`src/rtl/pipe_pkg.sv`:
```
// rtl/pipe_pkg.sv - shared state encoding and payload widths for pipeline stage registers
package pipe_pkg;

  typedef enum logic [1:0] {
    EMPTY = 2'd0,
    ONE   = 2'd1,
    FULL  = 2'd2
  } stage_state_e;

  localparam int ALU_W     = 32;
  localparam int REG_IDX_W = 5;
  localparam int OP_W      = 3;

  // EX/MEM: alu_result + rs2_data + rs2 + rsd + op; MEM/WB: alu_result + mem_data + rsd + op
  localparam int EX_MEM_W = ALU_W + ALU_W + REG_IDX_W + REG_IDX_W + OP_W;
  localparam int MEM_WB_W = ALU_W + ALU_W + REG_IDX_W + OP_W;

endpackage

```
`src/rtl/pipe_skid_stage.sv`:
```
// rtl/pipe_skid_stage.sv - two-entry elastic pipeline register with stall, flush and occupancy
module pipe_skid_stage
  import pipe_pkg::*;
#(
  parameter int DATA_W     = EX_MEM_W,
  parameter bit CLEAR_DATA = 1'b1
) (
  input  logic              clk_i,
  input  logic              rst_i,
  input  logic              stall_i,
  input  logic              flush_i,
  input  logic              in_valid_i,
  output logic              in_ready_o,
  input  logic [DATA_W-1:0] in_data_i,
  output logic              out_valid_o,
  input  logic              out_ready_i,
  output logic [DATA_W-1:0] out_data_o,
  output logic [1:0]        occupancy_o
);

  stage_state_e      state_q;
  logic [DATA_W-1:0] main_q;
  logic [DATA_W-1:0] skid_q;
  logic              accept;
  logic              emit;

  // Handshake outputs decode straight from the state register, so in_ready_o never depends on out_ready_i.
  assign in_ready_o  = (state_q != FULL);
  assign out_valid_o = (state_q != EMPTY);
  assign out_data_o  = main_q;

  always_comb begin
    occupancy_o = 2'd0;
    case (state_q)
      ONE:     occupancy_o = 2'd1;
      FULL:    occupancy_o = 2'd2;
      default: occupancy_o = 2'd0;
    endcase
  end

  assign accept = in_valid_i & in_ready_o & ~stall_i;
  assign emit   = out_valid_o & out_ready_i & ~stall_i;

  always_ff @(posedge clk_i or negedge rst_i) begin
    if (!rst_i) begin
      state_q <= EMPTY;
      main_q  <= '0;
      skid_q  <= '0;
    end else if (flush_i) begin
      state_q <= EMPTY;
      if (CLEAR_DATA) begin
        main_q <= '0;
        skid_q <= '0;
      end
    end else if (!stall_i) begin
      case (state_q)
        EMPTY: begin
          if (accept) begin
            state_q <= ONE;
            main_q  <= in_data_i;
          end
        end
        ONE: begin
          if (accept && emit) begin
            main_q <= in_data_i;
          end else if (accept) begin
            state_q <= FULL;
            skid_q  <= in_data_i;
          end else if (emit) begin
            state_q <= EMPTY;
          end
        end
        FULL: begin
          // Skid entry is younger, so it only ever moves into main; it never bypasses it.
          if (emit) begin
            state_q <= ONE;
            main_q  <= skid_q;
          end
        end
        default: state_q <= EMPTY;
      endcase
    end
  end

endmodule

```
`config.mk`:
```
export PLATFORM = asap7
export DESIGN_NAME = pipe_skid_stage
export DESIGN_NICKNAME = d
export VERILOG_FILES = /design/src/rtl/pipe_pkg.sv /design/src/rtl/pipe_skid_stage.sv
export SDC_FILE = /design/constraint.sdc
export NUM_CORES = 1
export LEC_CHECK = 0
export ABC_CLOCK_PERIOD_IN_PS = 260
export BUFFER_PORTS_ARGS = -buffer_cell BUFx2_ASAP7_75t_R
export CAP_MARGIN = 20
export CORE_ASPECT_RATIO = 1.4
export CORE_UTILIZATION = 30
export CORNER = BC
export CTS_BUF_LIST = BUFx2_ASAP7_75t_R
export CTS_CLUSTER_DIAMETER = 30
export DETAILED_ROUTE_END_ITERATION = 10
export PLACE_DENSITY = 0.6
export SLEW_MARGIN = 5
export SYNTH_ARGS = -nofsm -noshare
export SYNTH_HDL_FRONTEND = slang
export SYNTH_SLANG_ARGS = --single-unit
```
`constraint.sdc`:
```
# times in ps, capacitances in fF
create_clock -name clk_i -period 260 [get_ports clk_i]
set_clock_uncertainty 10 [all_clocks]
set_input_delay 26 -clock clk_i [delete_from_list [all_inputs] [get_ports clk_i]]
set_output_delay 26 -clock clk_i [all_outputs]
set_load 10 [all_outputs]
```
# Word-level counts from Yosys, hierarchy flattened
# Index checks and enable logic that the tools add are counted.
totals:
  reg_bits: 156
  inputBits: 83
  out_inout_bits: 81
  elab_cells: 46
classes:
  n_eq_ne: 10
  mux: 19
  bitwise: 5
  n_reduce_logical: 9
op_table:
  columns: ["operator", "n"]
  rows:
  - ["77-bit two-way mux", 9]
  - ["77-bit one-hot mux with 3 select lines", 1]
  - ["2-bit two-way mux", 7]
  - ["3-bit inequality test (second input constant)", 4]
  - ["5-bit AND reduction", 2]
  - ["2-bit one-hot mux with 3 select lines", 1]
  - ["2-bit nonzero test", 3]
  - ["1-bit bitwise AND", 4]
  - ["2-bit inequality test (second input constant)", 2]
  - ["4-bit inequality test (second input constant)", 1]
  - ["2-bit one-hot mux with 2 select lines", 1]
  - ["4-bit AND reduction", 1]
  - ["4-bit nonzero test", 1]
  - ["2-bit by 1-bit equality test with 1-bit output (second input constant)", 1]
  - ["2-bit equality test (second input constant)", 1]
  - ["2-bit logical NOT", 1]
  - ["2-bit by 1-bit inequality test with 1-bit output (second input constant)", 1]
  - ["1-bit logical AND", 1]
  - ["1-bit inverter", 1]

# Longest topological paths before layout
# Gate-level depths: netlist of run 1.
depth:
  word_depth: 9
  mapped_depth: 6
  ltp_nobuf: 4

# Least setup slack after synthesis of run 1
# OpenSTA, ideal clock, no wires.
synth_path:
  path_kind: "register to output"
  startpoint: "register state_q[0]"
  endpoint: "output occupancy_o[1]"
  arrival_time_ps: 169.2
  t_required_ps: 224.0
  path_slack_ps: 54.8
  path_stages_with_launch: 5
  n_path_buf: 2
  path_cell_list: "DFFASRHQNx1 BUFx3 BUFx2 NAND2x1 INVx1"
synth_between:
  elab_chain_cells: 2
  elab_cells_between_ends: 3
  classes_between: "eq/ne (2); mux (1)"
synth_lines:
  columns: ["item", "line_no", "source"]
  rows:
  - ["from (decl)", "pipe_skid_stage.sv:21", "stage_state_e state_q;"]
  - ["from (signal assigned)", "pipe_skid_stage.sv:46", "state_q <= EMPTY;"]
  - ["from (signal assigned)", "pipe_skid_stage.sv:50", "state_q <= EMPTY;"]
  - ["from (signal assigned)", "pipe_skid_stage.sv:59", "state_q <= ONE;"]
  - ["2-bit equality test or 2-bit by 1-bit equality test with 1-bit output (tied branches)", "pipe_skid_stage.sv:34", "case (state_q)"]
  - ["2-bit one-hot mux with 2 select lines *", "pipe_skid_stage.sv:34", null]
  - ["to (decl)", "pipe_skid_stage.sv:18", "output logic [1:0] occupancy_o"]
# Every way passes the cells marked *; elsewhere a longest branch is shown, timed or not.

# Final worst setup path of run 1
layout_path:
  startpoint: "register state_q[0]"
  endpoint: "register skid_q[30]"
layout_between:
  elab_chain_cells: 6
  elab_cells_between_ends: 12
  classes_between: "eq/ne (3); bitwise (4); reduce/logical (5)"
layout_lines:
  columns: ["item", "line_no", "source"]
  rows:
  - ["2-bit inequality test or 2-bit nonzero test (tied branches)", "pipe_skid_stage.sv:28, pipe_skid_stage.sv:29", null]
  - ["1-bit bitwise AND (on tied branches) (2 in series)", "pipe_skid_stage.sv:41, pipe_skid_stage.sv:42", null]
  - ["1-bit logical AND", "pipe_skid_stage.sv:64", "if (accept && emit) begin"]
  - ["2-bit inequality test (no source line)", null, null]
  - ["4-bit AND reduction (no source line) *", null, null]
  - ["to (signal assigned)", "pipe_skid_stage.sv:68", "skid_q <= in_data_i;"]
  - ["to (decl)", "pipe_skid_stage.sv:23", "logic [DATA_W-1:0] skid_q;"]
# Marked as above.
# A chain may end at the register's enable or synchronous reset.

==> results of run 1 <==
[registers in the layout (all words and copies together), names as in the netlist]
name / cells
out_data_o: 77
state_q: 2
skid_q: 77
[kinds of logic (layout without fill, tap and decap cells)]
group                  Yosys count  in the layout  synth area share (%)
XOR/XNOR                         1              1                0.1231
AND/OR/NAND/NOR                161            161                 10.84
flip-flops                     156            156                 45.40
buffers and inverters          261            682                 11.79
other                            1            156               0.03358
AO/OA/AOI/OAI                  394            394                 31.81
[placed cells by master (no fill, tap or decap), drive strengths merged]
master,count
OAI21,1
NOR2,1
BUF,510
DFFASRHQN,156
AOI21,1
AND3,77
NAND2,79
TIEHI,156
XNOR2,1
OR5,1
OA21,156
AND2,3
INV,172
AO21,80
OA211,156
[how the worst max path moves through the flow]
| stage | endpoint | start | slack, ps | cells after the start |
|---|---|---|---|---|
| final | skid_q[30] | state_q[0] | -2 | 6 |
| after global routing | occupancy_o[1] | state_q[0] | -2 | 5 |
| after CTS | occupancy_o[1] | state_q[1] | 2 | 5 |
| after detailed placement | out_data_o[71] | state_q[1] | 28 | 6 |
| after global placement | out_data_o[71] | state_q[1] | 30 | 6 |
| after floorplan | occupancy_o[1] | state_q[0] | 55 | 4 |
[area by class of cell]
class                           count  area, µm²  share of cell area [%]
Sequential cell                   156      59.14                   33.93
Multi-Input combinational cell    556      55.78                   32.00
Timing Repair Buffer              491      37.86                   21.72
Inverter                          160      7.071                   4.057
Tie cell                          156      6.823                   3.915
Tap cell                          182      5.307                   3.045
Clock buffer                       19      1.385                  0.7946
Clock inverter                     12     0.9331                  0.5353
[routing by layer]
| metal | routed length (µm) | vias up | global-route usage (%) |
|---|---|---|---|
| M1 | - | 4272 | - |
| M2 | 1263 | 6121 | 16.88 |
| M3 | 1741 | 573 | 16.82 |
| M4 | 256 | 113 | 2.171 |
| M5 | 116 | 0 | 2.217 |
| M6 | 0 | 0 | 0 |
| M7 | 0 | - | 0 |
[report_power, final]
part	leakage [µW]	internal, µW	switching [µW]
combinational	0.0701	267	388
sequential	0.0163	632	18.8
clock	0.00148	124	349
total	0.0879	1020	755
[worst register-to-register path: stages, from the launching register on]
cell	delay [ps]
DFFASRHQNx1	47
BUFx3	18
OR5x2	45
BUFx24	26
NAND2x1	68
OA211x2	22
BUFx2	14
[timing repair]
item / in CTS / in global routing
endpoints found under the hold margin: 201 / 39
pin swaps: 0 / 1
hold buffers: 255 / 39
endpoints found under the setup margin: 4 / 25
setup buffers: 2 / 1
resized for setup: 6 / 11
[Yosys cell counts (3+ instances only)]
library cell / n / area (µm²)
AND2x2: 3 / 0.2624
AND3x1: 77 / 6.736
AO21x1: 74 / 6.474
AO21x2: 6 / 0.6124
BUFx2: 76 / 5.540
BUFx3: 13 / 1.137
BUFx4f: 3 / 0.3499
BUFx6f: 9 / 1.312
DFFASRHQNx1: 156 / 59.14
INVx1: 159 / 6.955
NAND2x1: 79 / 6.911
OA211x2: 156 / 18.20
OA21x2: 156 / 15.92
[per-stage QoR]
step	setup slack, ps	total power, µW
2_1_floorplan	54.76	1109
3_3_place_gp	29.69	1238
3_5_place_dp	28.22	1240
4_1_cts	1.781	1776
5_1_grt	-1.750	1846
6_report	-1.842	1778
==> flow_summary_export.csv, run 1 <==
group,metric,value,unit
die,ios,164,
cells_and_area,final_cell_count_no_fill,1732,
clock_network,cts_buffers,17,
timing,hold_violations,0,
cells_and_area,fillers,2217,
worst_setup_path,cpLargestDelayFamily,"simple AND/OR/NAND/NOR gates",
route,vias,11080,
worst_setup_path,start_kind,"flop",
die,die_h,26.65,µm
clock_network,cts.reportedPaths.clkPinSlew,35,ps
pwr,power_density,10200,nW/µm²
timing,setup_viol,7,
route,wirelength,3377,µm
yosys,syn_avg_cell_area,0.1337,µm²
die,core,431.2,µm²
worst_setup_path,crit_path_cell_trace,"BUFx3, OR5x2, BUFx24, NAND2x1, OA211x2, BUFx2",
timing,holdWs,4.756,ps
cells_and_area,drive_gt1_share,54.84,%
yosys,ys_ff_latch,156,
worst_setup_path,critPathMaxStageDelay,47,ps
global_routing,grt_first_pass_wirelength,5254,µm
route,vias_per_cell,6.397,
yosys,syn_area,130.2,µm²
route,drt-wirelength-per-cell,1.950,µm
global_routing,grt.overflow.total,0,
placed_design,dpl.cell_count,1404,
timing,finalMaxSlewViolations,0,
route,drt_iter0_markers,295,
outcome,violations,"setup timing",
yosys,synth_ff_type,"DFFASRHQNx1",
die,num_rows,91,
route,postRouteAntennaNets,0,
worst_setup_path,end_kind,"flop",
timing,rsz0062_at_grt,"true",
worst_hold_path,min_path_type,"in -> async",
pwr,leakage,0.08789,µW
clock_network,clock_latency,66,ps
worst_setup_path,crit_buf_inv,3,
worst_setup_path,r2r-end,"skid_q[30]",
yosys,synthArstFlopShare,100.0,%
pwr,ir_drop,3.185,mV
die,dieArea,522.6,µm²
clock_network,cts_sinks,156,
timing,max_freq,3819,MHz
die,die_w,19.61,µm
yosys,yosys_warnings,1,
global_routing,grt_start_max_net_pins,81,
timing,slew_headroom,46.48,%
cells_and_area,nNetsFinal,1621,
worst_setup_path,timing.rr.start,"state_q[0]",
timing,final.min_clock_period,261.8,ps
worst_setup_path,crit_fanout,60,
timing,tightest_slew,171.3,ps
placed_design,place_area,149.8,µm²
worst_setup_path,r2r_cells,6,
global_routing,grt_pass1_vias,10390,
timing,fin_crit_sh,100.7,%
worst_setup_path,r2r_setup_slack,-2,ps
timing,setup_tns,-8.310,ps
yosys,yosysSeqAreaShare,45.40,%
cells_and_area,antenna_cells,0,
worst_setup_path,worst-endpoint-required,302,ps
clock_network,cts_buffer_depth,2,
run,drv_cap,0,
worst_setup_path,cp.arrival,304,ps
cells_and_area,area_delta_synth_final,33.83,%
placed_design,port_buffers,163,
cells_and_area,final_area,174.3,µm²
clock_network,cts-root-buf,"BUFx2",
outcome,status,"complete, but fails checks",
placed_design,dpl.hpwl,2034,µm
timing,fin_ws,-1.842,ps
global_routing,gr-usage-all-layers,7.836,%
placed_design,gp_congestion,0.5399,
route,drc_errors,0,
worst_setup_path,crit_slowest_cell,"DFFASRHQNx1",
clock_network,cts_tree,"done",
cells_and_area,final_util,40.42,%
yosys,netlist_instances,974,
route,drt_first_pass_iters,4,
worst_setup_path,critPathKind,"reg -> reg",
clock_network,htree_levels,4,
die,start_util,30.20,%
yosys,synth_cell_types,20,
(Power assumes the default switching activity.)
==> run 2, diff against run 1 <==
Settings changed: BUFFER_PORTS_ARGS -buffer_cell BUFx2_ASAP7_75t_R to -buffer_cell BUFx4_ASAP7_75t_R.
==> run 2 against run 1 <==
Combinational power is 4.3% higher; clock-buffer cell count stayed put; largest power group unchanged; critical endpoint is now skid_q[58]; clock power is 5.9% higher; the run still ends with setup timing unresolved; via count is 0.32% higher; largest cell class unchanged; wire length is 0.41% higher; die area stayed put; highest routed layer unchanged; sequential share of layout area is 0.28 points lower; flip-flop and latch count stayed put; register-to-register slack better by 2 ps; worst hold slack better by 0.15 ps.
==> flow_summary_export.csv, run 2 (synthesized netlist as in run 1, its figures left out) <==
group,metric,value,unit
route,dr_wl_m4,267,µm
pwr,power_density,10440,nW/µm²
cells_and_area,final_area,175.8,µm²
die,dieArea,522.6,µm²
clock_network,cts_buffer_depth,2,
pwr,power_frac_comb,37.2,%
cells_and_area,area_delta_synth_final,34.95,%
die,num_rows,91,
placed_design,dpl.hpwl,2030,µm
cells_and_area,final_common_cell,"BUFx2",
route,wirelength,3391,µm
worst_setup_path,setup.worst_path.end,"skid_q[58]",
timing,tightest_slew,180.6,ps
global_routing,grt_first_pass_wirelength,5341,µm
pwr,leakage,0.09041,µW
pwr,intPower,1064,µW
clock_network,htree_levels,4,
die,die_h,26.65,µm
timing,fin_crit_sh,100.1,%
worst_setup_path,r2r_cells,6,
placed_design,gp_congestion,0.5359,
pwr,switching_share,42.04,%
worst_setup_path,cp.arrival,302,ps
cells_and_area,final_util,40.76,%
worst_setup_path,startpoint,"state_q[0]",
run,drv_cap,0,
pwr,clkPwrFrac,27.3,%
timing,slew_headroom,43.57,%
cells_and_area,fillers,2210,
pwr,ir_drop,2.699,mV
timing,setup_viol,2,
global_routing,grt.overflow.total,0,
timing,finalMaxSlewViolations,0,
die,core,431.2,µm²
worst_setup_path,crit_fanout,54,
die,die_w,19.61,µm
outcome,violations,"setup timing",
worst_setup_path,r2r_setup_slack,-0.3,ps
pwr,power_switching,771.5,µW
worst_setup_path,crit_path_cell_trace,"BUFx3, OR5x2, BUFx8, NAND2x1, OA211x2, BUFx2",
die,ios,164,
worst_setup_path,r2r-end,"skid_q[58]",
route,route.layer.m2.wl,1273,µm
route,vias_per_cell,6.580,
cells_and_area,layout_common_cells,"BUFx2 (270), BUFx4 (163), INVx1 (157)",
worst_hold_path,min_path_type,"in -> async",
placed_design,pre_cts_ws,46.07,ps
clock_network,cts_buffers,17,
route,wl_m3,1758,µm
route,drt-wirelength-per-cell,2.008,µm
worst_setup_path,critPathKind,"reg -> reg",
cells_and_area,antenna_cells,0,
placed_design,port_buffers,163,
clock_network,cts_sinks,156,
clock_network,cts.reportedPaths.clkPinSlew,36,ps
worst_setup_path,worst-endpoint-required,301,ps
outcome,status,"complete, but fails checks",
cells_and_area,nNetsFinal,1577,
timing,max_freq,3842,MHz
route,vias,11110,
worst_setup_path,critPathMaxStageDelay,54,ps
clock_network,cts-root-buf,"BUFx2",
global_routing,grt_start_max_net_pins,81,
timing,rsz0062_at_grt,"true",
pwr,p_seq_share,35.5,%
route,drt_iter0_markers,276,
route,drt_first_pass_iters,3,
cells_and_area,drive_gt1_share,53.48,%
worst_setup_path,end_kind,"flop",
timing,fin_ws,-0.2858,ps
route,drc_errors,0,
global_routing,gr-usage-all-layers,7.964,%
timing,final.min_clock_period,260.3,ps
worst_setup_path,timing.rr.start,"state_q[0]",
worst_setup_path,crit_slowest_cell,"DFFASRHQNx1",
global_routing,grt_pass1_vias,10460,
route,postRouteAntennaNets,0,
die,start_util,30.20,%
placed_design,place_area,154.3,µm²
worst_setup_path,start_kind,"flop",
clock_network,clock_latency,66,ps
timing,hold_violations,0,
clock_network,cts_tree,"done",
[run 2: cell count changes in the layout (fill, tap and decap cells not counted)]
cell,before,now
INVx1,156,157
BUFx6f,12,11
BUFx4,0,163
INVx5,1,5
BUFx2,472,270
BUFx5,0,1
INVx4,6,3
BUFx3,21,19
BUFx12f,2,0
BUFx4f,1,0
INVx2,7,5
CKINVDCx5p33,0,1
[run 2: worst max-delay path: cells and delay by family, from the launching register on]
kind                   cells  cell delay (ps)
buffers and inverters      3               61
DFF                        1               54
and+or+nand+nor            2               63
AOI/OAI and AO/OA          1               22
[run 2: power by group through the flow]
stage               Combinational, µW  Clock [µW]  Sequential (µW)
floorplan                         441           0              667
global placement                  614           0              669
detailed placement                615           0              670
CTS                               681         511              651
global route                      709         539              653
finish                            683         501              651
[run 2: per-layer routing]
layer | vias to the layer above | share of wire [%] | GRT usage, %
M1 | 4185 | - | -
M2 | 6234 | 38 | 17.80
M3 | 593 | 52 | 16.85
M4 | 102 | 7.9 | 1.903
M5 | 0 | 2.7 | 2.163
M6 | 0 | 0 | 0
M7 | - | 0 | 0
[run 2: final cells by class]
class,count,area [µm²],share of cell area [%]
clock buffer,19,1.385,0.7881
clock inverter,13,1.341,0.7632
inverter,160,7.057,4.015
multi-input combinational,556,55.78,31.74
sequential,156,59.14,33.65
tap,182,5.307,3.019
tie,156,6.823,3.882
timing repair buffer,447,38.93,22.15
[run 2: per-stage QoR]
step                instances  hold slack, ps  total power, µW  setup TNS [ps]
finish                   1689           4.908             1835         -0.3001
global route             1689          0.1510             1901          -8.860
CTS                      1680          0.1116             1843          -1.513
detailed placement       1404           31.38             1285               0
global placement         1404           31.30             1283               0
floorplan                1129         -0.9035             1109               0
[run 2: what timing repair did]
action,4_1_cts,5_1_grt
setup buffers,2,0
resized for setup,7,4
endpoints found under the hold margin,202,9
setup endpoints to repair,4,18
hold buffers,242,9
[run 2: how the worst min path moves through the flow]
stage,startpoint,endpoint,slack (ps),cells after the start
2_1_floorplan,rst_i,out_data_o[0],-0.9,0
3_3_place_gp,flush_i,state_q[1],31,2
3_5_place_dp,flush_i,state_q[1],31,2
4_1_cts,in_data_i[72],out_data_o[72],0.1,5
5_1_grt,in_data_i[11],out_data_o[11],0.2,5
6_report,rst_i,skid_q[51],5,5
==> run 3, diff against run 2 <==
Settings changed: MAX_ROUTING_LAYER from default to M5.
==> run 3 against run 2 <==
Highest routed layer unchanged; worst setup slack worse by 3.8 ps; final cell count up 1.6%; largest power group unchanged; maximum frequency down 1.4%; final area up 1.3%; the run still ends with setup timing unresolved; register-to-register slack worse by 4 ps.
==> flow_summary_export.csv, run 3 (synthesized netlist as in run 1, its figures left out) <==
group,metric,value,unit
route,vias,11130,
worst_setup_path,start_kind,"flop",
cells_and_area,layout_common_cells,"BUFx2 (296), BUFx4 (163), INVx1 (157)",
clock_network,cts_buffer_depth,2,
global_routing,grt_pass1_vias,10420,
placed_design,port_buffers,163,
worst_setup_path,crit_path_cell_trace,"BUFx3, INVx2, OR5x2, BUFx3, BUFx3, NAND2x1, OA211x2, BUFx2",
cells_and_area,drive_gt1_share,54.63,%
route,vias_per_cell,6.485,
route,drt-wirelength-per-cell,2.008,µm
clock_network,cts.reportedPaths.clkPinSlew,35,ps
worst_setup_path,r2r_cells,8,
placed_design,pre_cts_ws,44.76,ps
run,drv_cap,0,
timing,tightest_slew,118.1,ps
worst_setup_path,cp.arrival,306,ps
die,core,431.2,µm²
worst_setup_path,crit_fanout,31,
die,ios,164,
clock_network,cts_sinks,156,
timing,slew_headroom,63.09,%
die,dieArea,522.6,µm²
timing,setup_viol,12,
placed_design,dpl.cell_count,1402,
route,drc_errors,0,
clock_network,cts_tree,"done",
pwr,power_density,10200,nW/µm²
cells_and_area,area_delta_synth_final,36.73,%
cells_and_area,final_area,178.1,µm²
die,start_util,30.20,%
clock_network,cts-root-buf,"BUFx2",
clock_network,htree_levels,4,
outcome,status,"complete, but fails checks",
timing,hold_violations,0,
route,wirelength,3445,µm
global_routing,grt.overflow.total,0,
die,die_h,26.65,µm
cells_and_area,final_util,41.30,%
timing,setup_tns,-22.49,ps
worst_setup_path,worst-endpoint-required,301,ps
cells_and_area,antenna_cells,0,
timing,rsz0062_at_grt,"true",
worst_hold_path,min_path_type,"in -> async",
placed_design,dpl.hpwl,2013,µm
cells_and_area,final_cell_count_no_fill,1716,
die,die_w,19.61,µm
worst_setup_path,critPathKind,"reg -> reg",
global_routing,grt_first_pass_wirelength,5317,µm
pwr,leakage,0.09299,µW
placed_design,place_area,154.3,µm²
placed_design,gp_congestion,0.5731,
worst_setup_path,startpoint,"state_q[1]",
cells_and_area,final_common_cell,"BUFx2",
clock_network,clock_latency,66,ps
worst_setup_path,path_common_cell,"BUFx3",
die,num_rows,91,
clock_network,cts_buffers,17,
route,postRouteAntennaNets,0,
worst_setup_path,timing.rr.start,"state_q[1]",
timing,final.min_clock_period,264.1,ps
timing,fin_ws,-4.111,ps
pwr,ir_drop,2.648,mV
worst_setup_path,critPathMaxStageDelay,48,ps
cells_and_area,nNetsFinal,1605,
timing,fin_crit_sh,101.6,%
global_routing,gr-usage-all-layers,10.33,%
timing,max_freq,3786,MHz
worst_setup_path,end_kind,"flop",
route,drt_first_pass_iters,4,
global_routing,grt_start_max_net_pins,81,
worst_setup_path,crit_slowest_cell,"DFFASRHQNx1",
timing,finalMaxSlewViolations,0,
outcome,violations,"setup timing",
route,drt_iter0_markers,210,
## run 3: power by group
group / leakage (µW) / total [µW] / internal, µW / switching (µW)
clock: 0.00146 / 472 / 124 / 348
combinational: 0.0752 / 693 / 305 / 388
sequential: 0.0163 / 651 / 632 / 19.3
total: 0.0930 / 1820 / 1060 / 755
## run 3: through the flow
step / power [µW] / hold WS [ps]
2_1_floorplan: 1109 / -0.9035
6_report: 1816 / 5.193
4_1_cts: 1815 / 0.03219
3_5_place_dp: 1284 / 25.42
3_3_place_gp: 1282 / 25.67
5_1_grt: 1880 / 0.2117
## run 3: what timing repair did
action / CTS / global route
endpoints found under the setup margin: 4 / 23
hold buffers: 250 / 27
resized for setup: 7 / 7
pin swaps: 0 / 3
gates cloned: 0 / 1
hold endpoints to repair: 309 / 27
setup buffers: 2 / 4
## run 3: final timing paths
path                                   to  slack [ps]
min in group clk_i         out_data_o[11]           8
setup reg to reg                skid_q[6]          -4
hold / removal              out_data_o[4]           5
max in group asynchronous      skid_q[20]         145
hold reg to reg            out_data_o[66]          59
setup / recovery                skid_q[6]          -4
## run 3: critical path, delay by kind of cell (launching register included)
family	cells	cell delay (ps)
buffers and inverters	5	83
AOI/OAI and AO/OA	1	22
DFF	1	48
and+or+nand+nor	2	64
## run 3: area by class of cell
cell class	instances	area, µm²
Clock buffer	19	1.385
Sequential cell	156	59.14
Tap cell	182	5.307
Tie cell	156	6.823
Clock inverter	12	0.9185
Fill cell	2234	253.1
Multi-Input combinational cell	556	56.13
Inverter	160	7.057
Timing Repair Buffer	475	41.32
## run 3: layer usage
metal  GRT usage, %  wire (µm)  vias up
M1                -          -     4240
M2            17.86       1288     6196
M3            16.48       1772      591
M4            2.037        280      101
M5            2.209        104        0
M6                -          0        0
M7                -          0        -
